<file path="src/rtl/pmem_loader.sv">
// pmem_loader
//   Receives a framed byte stream on a valid/ready handshake. Frame layout:
//   SYNC_BYTE, LEN, 4*(LEN+1) data bytes (LSB first), XOR checksum.
//   Each completed word is written to program memory through a one-cycle
//   write port. The CPU is held in reset while a load is in progress and
//   stays held if the checksum fails.
//
// Ports
//   clk, reset_n          clock, asynchronous active-low reset
//   start                 one-cycle pulse arming a load (IDLE/DONE/ERR only)
//   byte_in, byte_valid   stream data and its valid
//   byte_ready            registered, depends on state only
//   pmem_we_c0            one-cycle write strobe
//   pmem_addr_c0          word-aligned byte address
//   pmem_wdata_c0         write data
//   cpu_hold              CPU reset hold
//   busy, done, error     load status
//   word_count            words written in current or last load (saturating)
//
// state  | meaning
// -------+------------------------------------------------------
// IDLE   | after reset, waiting for start
// SYNC   | discarding bytes until SYNC_BYTE
// LEN    | next byte is the word count minus one
// DATA   | assembling words, writing each on its 4th byte
// CSUM   | next byte is compared against the XOR accumulator
// DONE   | load good, CPU released
// ERR    | checksum failed, CPU still held
module pmem_loader #(
    parameter int         ADDR_W    = 10,
    parameter logic [7:0] SYNC_BYTE = 8'hA5
) (
    input  logic              clk,
    input  logic              reset_n,
    input  logic              start,
    input  logic [7:0]        byte_in,
    input  logic              byte_valid,
    output logic              byte_ready,
    output logic              pmem_we_c0,
    output logic [ADDR_W-1:0] pmem_addr_c0,
    output logic [31:0]       pmem_wdata_c0,
    output logic              cpu_hold,
    output logic              busy,
    output logic              done,
    output logic              error,
    output logic [ADDR_W-2:0] word_count
);

    localparam int IDX_W = ADDR_W - 2;
    localparam logic [ADDR_W-2:0] WC_MAX = {1'b1, {IDX_W{1'b0}}};

    typedef enum logic [2:0] {
        S_IDLE,
        S_SYNC,
        S_LEN,
        S_DATA,
        S_CSUM,
        S_DONE,
        S_ERR
    } state_t;

    state_t           state;
    logic [7:0]       len_q;
    logic [IDX_W-1:0] word_idx;
    logic [1:0]       lane;
    logic [23:0]      lane_buf;
    logic [7:0]       acc;
    logic             accept;

    assign accept = byte_valid & byte_ready;

    always_ff @(posedge clk or negedge reset_n) begin
        if (!reset_n) begin
            state         <= S_IDLE;
            len_q         <= 8'd0;
            word_idx      <= '0;
            lane          <= 2'd0;
            lane_buf      <= 24'd0;
            acc           <= 8'd0;
            byte_ready    <= 1'b0;
            pmem_we_c0    <= 1'b0;
            pmem_addr_c0  <= '0;
            pmem_wdata_c0 <= 32'd0;
            cpu_hold      <= 1'b0;
            busy          <= 1'b0;
            done          <= 1'b0;
            error         <= 1'b0;
            word_count    <= '0;
        end else begin
            pmem_we_c0 <= 1'b0;
            case (state)
                S_IDLE, S_DONE, S_ERR: begin
                    if (start) begin
                        state      <= S_SYNC;
                        word_count <= '0;
                        done       <= 1'b0;
                        error      <= 1'b0;
                        acc        <= 8'd0;
                        cpu_hold   <= 1'b1;
                        busy       <= 1'b1;
                        byte_ready <= 1'b1;
                    end
                end
                S_SYNC: begin
                    if (accept && byte_in == SYNC_BYTE) begin
                        state <= S_LEN;
                    end
                end
                S_LEN: begin
                    if (accept) begin
                        len_q    <= byte_in;
                        lane     <= 2'd0;
                        word_idx <= '0;
                        state    <= S_DATA;
                    end
                end
                S_DATA: begin
                    if (accept) begin
                        acc  <= acc ^ byte_in;
                        lane <= lane + 2'd1;
                        case (lane)
                            2'd0: lane_buf[7:0]   <= byte_in;
                            2'd1: lane_buf[15:8]  <= byte_in;
                            2'd2: lane_buf[23:16] <= byte_in;
                            default: begin
                                pmem_we_c0    <= 1'b1;
                                pmem_addr_c0  <= {word_idx, 2'b00};
                                pmem_wdata_c0 <= {byte_in, lane_buf};
                                word_idx      <= word_idx + 1'b1;
                                if (word_count != WC_MAX) begin
                                    word_count <= word_count + 1'b1;
                                end
                                // Leaving DATA here keeps word_idx from
                                // ever being used after it wraps.
                                if (word_idx == IDX_W'(len_q)) begin
                                    state <= S_CSUM;
                                end
                            end
                        endcase
                    end
                end
                S_CSUM: begin
                    if (accept) begin
                        byte_ready <= 1'b0;
                        busy       <= 1'b0;
                        if (byte_in == acc) begin
                            done     <= 1'b1;
                            cpu_hold <= 1'b0;
                            state    <= S_DONE;
                        end else begin
                            error <= 1'b1;
                            state <= S_ERR;
                        end
                    end
                end
                default: state <= S_IDLE;
            endcase
        end
    end

endmodule

</file>
<file path="config.mk">
export PLATFORM = ihp-sg13g2
export DESIGN_NAME = pmem_loader
export DESIGN_NICKNAME = d
export VERILOG_FILES = /design/src/rtl/pmem_loader.sv
export SDC_FILE = /design/constraint.sdc
export NUM_CORES = 1
export LEC_CHECK = 0
export ABC_AREA = 1
export BUFFER_PORTS_ARGS = -buffer_cell sg13g2_buf_2
export CAP_MARGIN = 20
export CORE_MARGIN = 24
export CORE_UTILIZATION = 45
export DETAILED_ROUTE_END_ITERATION = 8
export PLACE_DENSITY_LB_ADDON = 0.2
export SYNTH_ARGS = -nofsm -noshare
export SYNTH_HDL_FRONTEND = slang
export SYNTH_SLANG_ARGS = --single-unit
</file>
<file path="constraint.sdc">
create_clock -name clk -period 1.77 [get_ports clk]
set_input_delay 0.0885 -clock clk [delete_from_list [all_inputs] [get_ports clk]]
set_output_delay 0.0885 -clock clk [all_outputs]
set_load 0.05 [all_outputs]
</file>
==> results of run 1 <==
[power by group]
group	switching, mW	internal, mW	total [mW]
clock	0.579	0.691	1.27
sequential	0.232	4.03	4.26
combinational	0.762	0.415	1.18
total	1.57	5.14	6.71
[layout by cell type, fill, tap and decap left out]
master / instances
dfrbpq_1: 107
nand2_1: 104
buf_2: 70
o21ai_1: 64
inv_1: 46
buf_1: 40
nor2_1: 34
mux2_1: 25
nand3_1: 22
buf_8: 16
a21oi_1: 13
xnor2_1: 11
nor3_1: 7
nand2b_1: 6
nor2b_1: 5
nand2_2: 4
dlygate4sd3_1: 4
nor2_2: 3
a221oi_1: 3
nand4_1: 2
xor2_1: 2
tielo: 2
a22oi_1: 1
inv_2: 1
nor2b_2: 1
nand3b_1: 1
buf_4: 1
[stage by stage]
step,instances,instance area (µm²)
6_report,595,9780
5_1_grt,595,9780
4_1_cts,594,9760
3_5_place_dp,569,9300
3_3_place_gp,569,9300
2_1_floorplan,479,8530
[layer usage]
layer | up-vias | part of all wire, % | track usage (%)
Metal5 | - | 0 | 0
Metal4 | 0 | 1.7 | 0
Metal2 | 1564 | 51 | 14.7
Metal1 | 1879 | - | -
Metal3 | 39 | 47 | 10.3
[final cells by class]
type | count | area, µm²
Fill cell | 1003 | 8380
Multi-Input combinational cell | 308 | 2880
Sequential cell | 107 | 5240
Inverter | 42 | 230
Tie cell | 2 | 14.5
Timing Repair Buffer | 114 | 991
Clock buffer | 17 | 392
Clock inverter | 5 | 27.2
[kinds of logic (layout without fill, tap and decap cells)]
| group | Yosys count | count (layout) | synth area share (%) |
|---|---|---|---|
| simple gates | 189 | 189 | 17.4 |
| flops | 107 | 107 | 61.5 |
| compound gates | 81 | 81 | 8.83 |
| buf+inv | 62 | 178 | 4.64 |
| mux | 25 | 25 | 5.32 |
| xor+xnor | 13 | 13 | 2.21 |
| other cells | 1 | 2 | 0.0851 |
[worst paths after layout]
check	start	slack, ns	cells past startpoint	to
max in group asynchronous	reset_n	0.75	5	pmem_addr_c0[8]
worst min-delay path	byte_in[1]	0.01	3	acc[1]
worst max-delay path	state[1]	0.38	11	word_count[4]
min in group asynchronous	reset_n	0.36	2	lane_buf[20]
worst max register to register	state[1]	0.38	11	word_count[4]
worst min register to register	pmem_addr_c0[7]	0.29	2	pmem_addr_c0[7]
[critical path: stages, from the launching register on]
cell and delay [ns]:
dfrbpq_1 0.22, inv_1 0.08, nand2_1 0.09, nand2_1 0.08, a21oi_1 0.10, nand2_1 0.21
nand2_2 0.12, buf_1 0.15, inv_2 0.07, nor2_2 0.05, nor2_1 0.04, nor2b_2 0.04
[sequential cells by signal, summed over array words and instances, names as in the netlist, 2 cells and up]
register       cells
acc                8
lane               2
lane_buf          24
len_q              8
pmem_addr_c0       8
pmem_wdata_c0     32
state              3
word_count         9
word_idx           8
[Yosys cell counts (all sizes together)]
library cell,count,share of area [%]
inv,42,2.7
nor3,7,0.74
o21ai,64,6.8
a221oi,3,0.51
nand2b,6,0.64
a21oi,13,1.4
buf,20,1.9
nor2b,6,0.68
nand4,2,0.26
dfrbpq,107,61
nor2,37,3.3
nand3,22,2.3
xor2,2,0.34
nand2,108,9.4
mux2,25,5.3
nand3b,1,0.15
xnor2,11,1.9
a22oi,1,0.13
tielo,1,0.085
[repair_timing]
| item | 4_1_cts | 5_1_grt |
|---|---|---|
| hold buffers | 3 | 1 |
| setup endpoints to repair | 0 | 0 |
| hold endpoints to repair | 5 | 1 |
==> out/metrics.yaml, run 1 <==
drt:
  via_per_inst: 5.85
  ant_nets: 0
  routed_wl_mm: 15.2
  drt-initial-drc-count: 141
  metal4_length_um: 261
  drc: 0
  routedWlPerCell_um: 25.6
  vias: 3482
  wl_metal3_mm: 7.15
  metal2Wirelength_mm: 7.80
  dr.pass1.iters: 4
clocking:
  clkSinkCount: 107
  clkLatencyLatePin_ns: 0.34
  cts_tree: "done"
  root_buffer: "buf_4"
  cts_resized: 0
  htree_levels: 4
  cts_setup_buffers: 0
  cts_buffer_depth: 2
  cts_buffers: 17
  path_clk_slew_ns: 0.04
logic_synthesis:
  postSynthCellCount: 478
  synth_cell_types: 25
  syn_area_per_cell_um2: 17.8
  synth_warnings: 1
  netlist_area_um2: 8530
  synth_seq_area_share_pct: 61.5
  synth_seq_cells: 107
floorplanning:
  core_um2: 18200
  die-area_um2: 34500
  die_h_um: 186
  tapCellCount: 0
  die_w_um: 186
  ios: 69
  initial_utilization_pct: 47.0
  num_rows: 35
outcome:
  violations: "max-fanout violations"
  status: "complete, but fails checks"
placed_design:
  post-place-ws_ns: 0.400
  io_buffers: 66
  dp_hpwl_mm: 11.8
  gp_congestion: 0.492
job:
  drv_cap: 0
layout:
  nets: 604
  antenna_cells: 0
  fin_util_pct: 53.8
  syn2layout_area_growth_pct: 14.7
  drive_gt1_share_pct: 16.1
timing:
  hold_violations: 0
  rsz0062_at_grt: "false"
  drv_slew: 0
  finalSetupViolCount: 0
  fin_hold_ws_ns: 0.0144
  fin_ws_ns: 0.384
  drv_fanout: 1
  worst_pin_slew_ns: 0.231
  fmax_ghz: 0.721
  fin_crit_ns: 1.39
  fin_crit_sh_pct: 78.3
  clock_skew_ns: 0.00949
  tns_ns: 0
  slew-limit-headroom_pct: 90.8
min_path:
  hp-class: "in -> reg"
worst_setup_path:
  end_kind: "flop"
  crit_fanout: 7
  worstPathRequired_ns: 1.99
  arrival_ns: 1.60
  critPathKind: "reg -> reg"
  crit_path_start_kind: "flop"
grt:
  grt.total_usage_pct: 6.14
  grt_max_degree: 17
  antenna_found_initial: 0
  overflow: 0
  grt_pass1_wl_mm: 24.1
  grt_pass1_vias: 3721
pwr:
  vdd_drop_max_mv: 15.9
  leakage_nw: 574
  total_power_mw: 6.71
  pwr_density_cell_nw_per_um2: 686
(Power assumes the default switching activity.)
==> inputs of run 2 (changes only) <==
Clock period 1.77 ns to 1.2 ns, I/O delays scaled along.
==> out/metrics.yaml, run 2 (synthesis results as in run 1) <==
pwr:
  pwr_density_cell_nw_per_um2: 992
  leakage_nw: 552
  total_power_mw: 10.2
  vdd_drop_max_mv: 18.4
placed_design:
  placed_area_um2: 9470
  io_buffers: 66
  gp_congestion: 0.488
  dp_hpwl_mm: 12.1
  post-place-ws_ns: -0.0572
  dp_cells: 589
layout:
  top_register: "pmem_wdata_c0"
  largest_register_ffs: 32
  largestRegisters: "pmem_wdata_c0 (32), lane_buf (24), word_count (9)"
  nets: 636
  fin_cells: 637
  syn2layout_area_growth_pct: 20.0
  antenna_cells: 0
  fin_area_um2: 10200
  fin_util_pct: 56.4
  layout_commonest_cell: "dfrbpq_1"
  final_cell_mix: "dfrbpq_1, nand2_1, buf_2"
  drive_gt1_share_pct: 19.2
floorplanning:
  num_rows: 35
  tapCellCount: 0
  initial_utilization_pct: 47.0
  die_h_um: 186
  core_um2: 18200
  die_w_um: 186
  die-area_um2: 34500
  ios: 69
grt:
  grt_pass1_wl_mm: 25.1
  antenna_found_initial: 0
  grt.total_usage_pct: 6.41
  grt_pass1_vias: 3859
  grt_max_degree: 17
  overflow: 0
clocking:
  root_buffer: "buf_4"
  clkSinkCount: 107
  clkLatencyLatePin_ns: 0.34
  path_clk_slew_ns: 0.04
  cts_tree: "done"
  cts_buffer_depth: 2
  cts_buffers: 17
  htree_levels: 4
worst_setup_path:
  cp.buffers_inverters: 2
  path_delay_family: "simple AND/OR/NAND/NOR gates"
  critPathKind: "reg -> reg"
  crit_top_cell: "nand2_2"
  slowest_stage: "dfrbpq_2"
  critPathMaxStageDelay_ns: 0.21
  crit_path_start_kind: "flop"
  arrival_ns: 1.32
  end_kind: "flop"
  critical_path.cell_chain: "nand2_2 > nor2_2 > nand2_2 > inv_1 > nand3_1 > buf_4 > o21ai_1"
  reg2reg_slack_ns: 0.09
  crit_fanout: 8
  worstPathRequired_ns: 1.41
job:
  drv_cap: 0
timing:
  finalSetupViolCount: 0
  fin_hold_ws_ns: 0.0612
  slew-limit-headroom_pct: 90.4
  rsz0062_at_grt: "true"
  fmax_ghz: 0.899
  drv_fanout: 1
  fin_crit_ns: 1.11
  tns_ns: 0
  drv_slew: 0
  hold_violations: 0
  clock_skew_ns: 0.00412
  fin_ws_ns: 0.0881
  fin_crit_sh_pct: 92.7
  worst_pin_slew_ns: 0.241
drt:
  metal4_length_um: 315
  metal2Wirelength_mm: 8.04
  drc: 0
  drt-initial-drc-count: 135
  wl_metal3_mm: 7.33
  ant_nets: 0
  routed_wl_mm: 15.7
  routedWlPerCell_um: 24.6
  vias: 3707
  dr.pass1.iters: 4
  via_per_inst: 5.82
min_path:
  hp-class: "in -> reg"
outcome:
  violations: "max-fanout violations"
  status: "complete, but fails checks"
==> run 2: power breakdown <==
part | internal [mW] | switching (mW)
Clock | 1.11 | 0.869
Combinational | 0.692 | 1.17
Sequential | 5.95 | 0.354
==> run 2: per-layer routing <==
layer	share of wire [%]	GRT usage, %	vias up
Metal1	-	-	1951
Metal3	47	10.6	54
Metal2	51	15.4	1702
Metal4	2.0	0.0655	0
Metal5	0	0	-
==> run 2: layout make-up <==
class,count,area [µm²]
Clock inverter,5,27.2
Multi-Input combinational cell,308,2920
Clock buffer,27,464
Timing Repair Buffer,146,1330
Sequential cell,107,5250
Fill cell,982,7930
Tie cell,2,14.5
Inverter,42,232
==> run 2: worst paths after layout <==
path,from,endpoint,cells past startpoint
max in group asynchronous,reset_n,pmem_wdata_c0[2],4
min in group asynchronous,reset_n,pmem_wdata_c0[20],2
worst min-delay path,start,cpu_hold,4
worst min register to register,pmem_addr_c0[6],pmem_addr_c0[6],2
worst max register to register,state[1],lane_buf[10],7
worst max-delay path,state[1],lane_buf[10],7
==> run 2: what timing repair did <==
action / CTS / global route
pin swaps: 0 / 3
gates resized for setup: 1 / 19
hold buffers: 8 / 0
setup buffers: 0 / 8
setup endpoints to repair: 8 / 72
endpoints found under the hold margin: 8 / 0
==> run 2: worst register-to-register path: stages (launching register included) <==
cell and delay (ns):
dfrbpq_2 0.21, nand2_2 0.09, nor2_2 0.11, nand2_2 0.09, inv_1 0.07, nand3_1 0.19, buf_4 0.15, o21ai_1 0.08
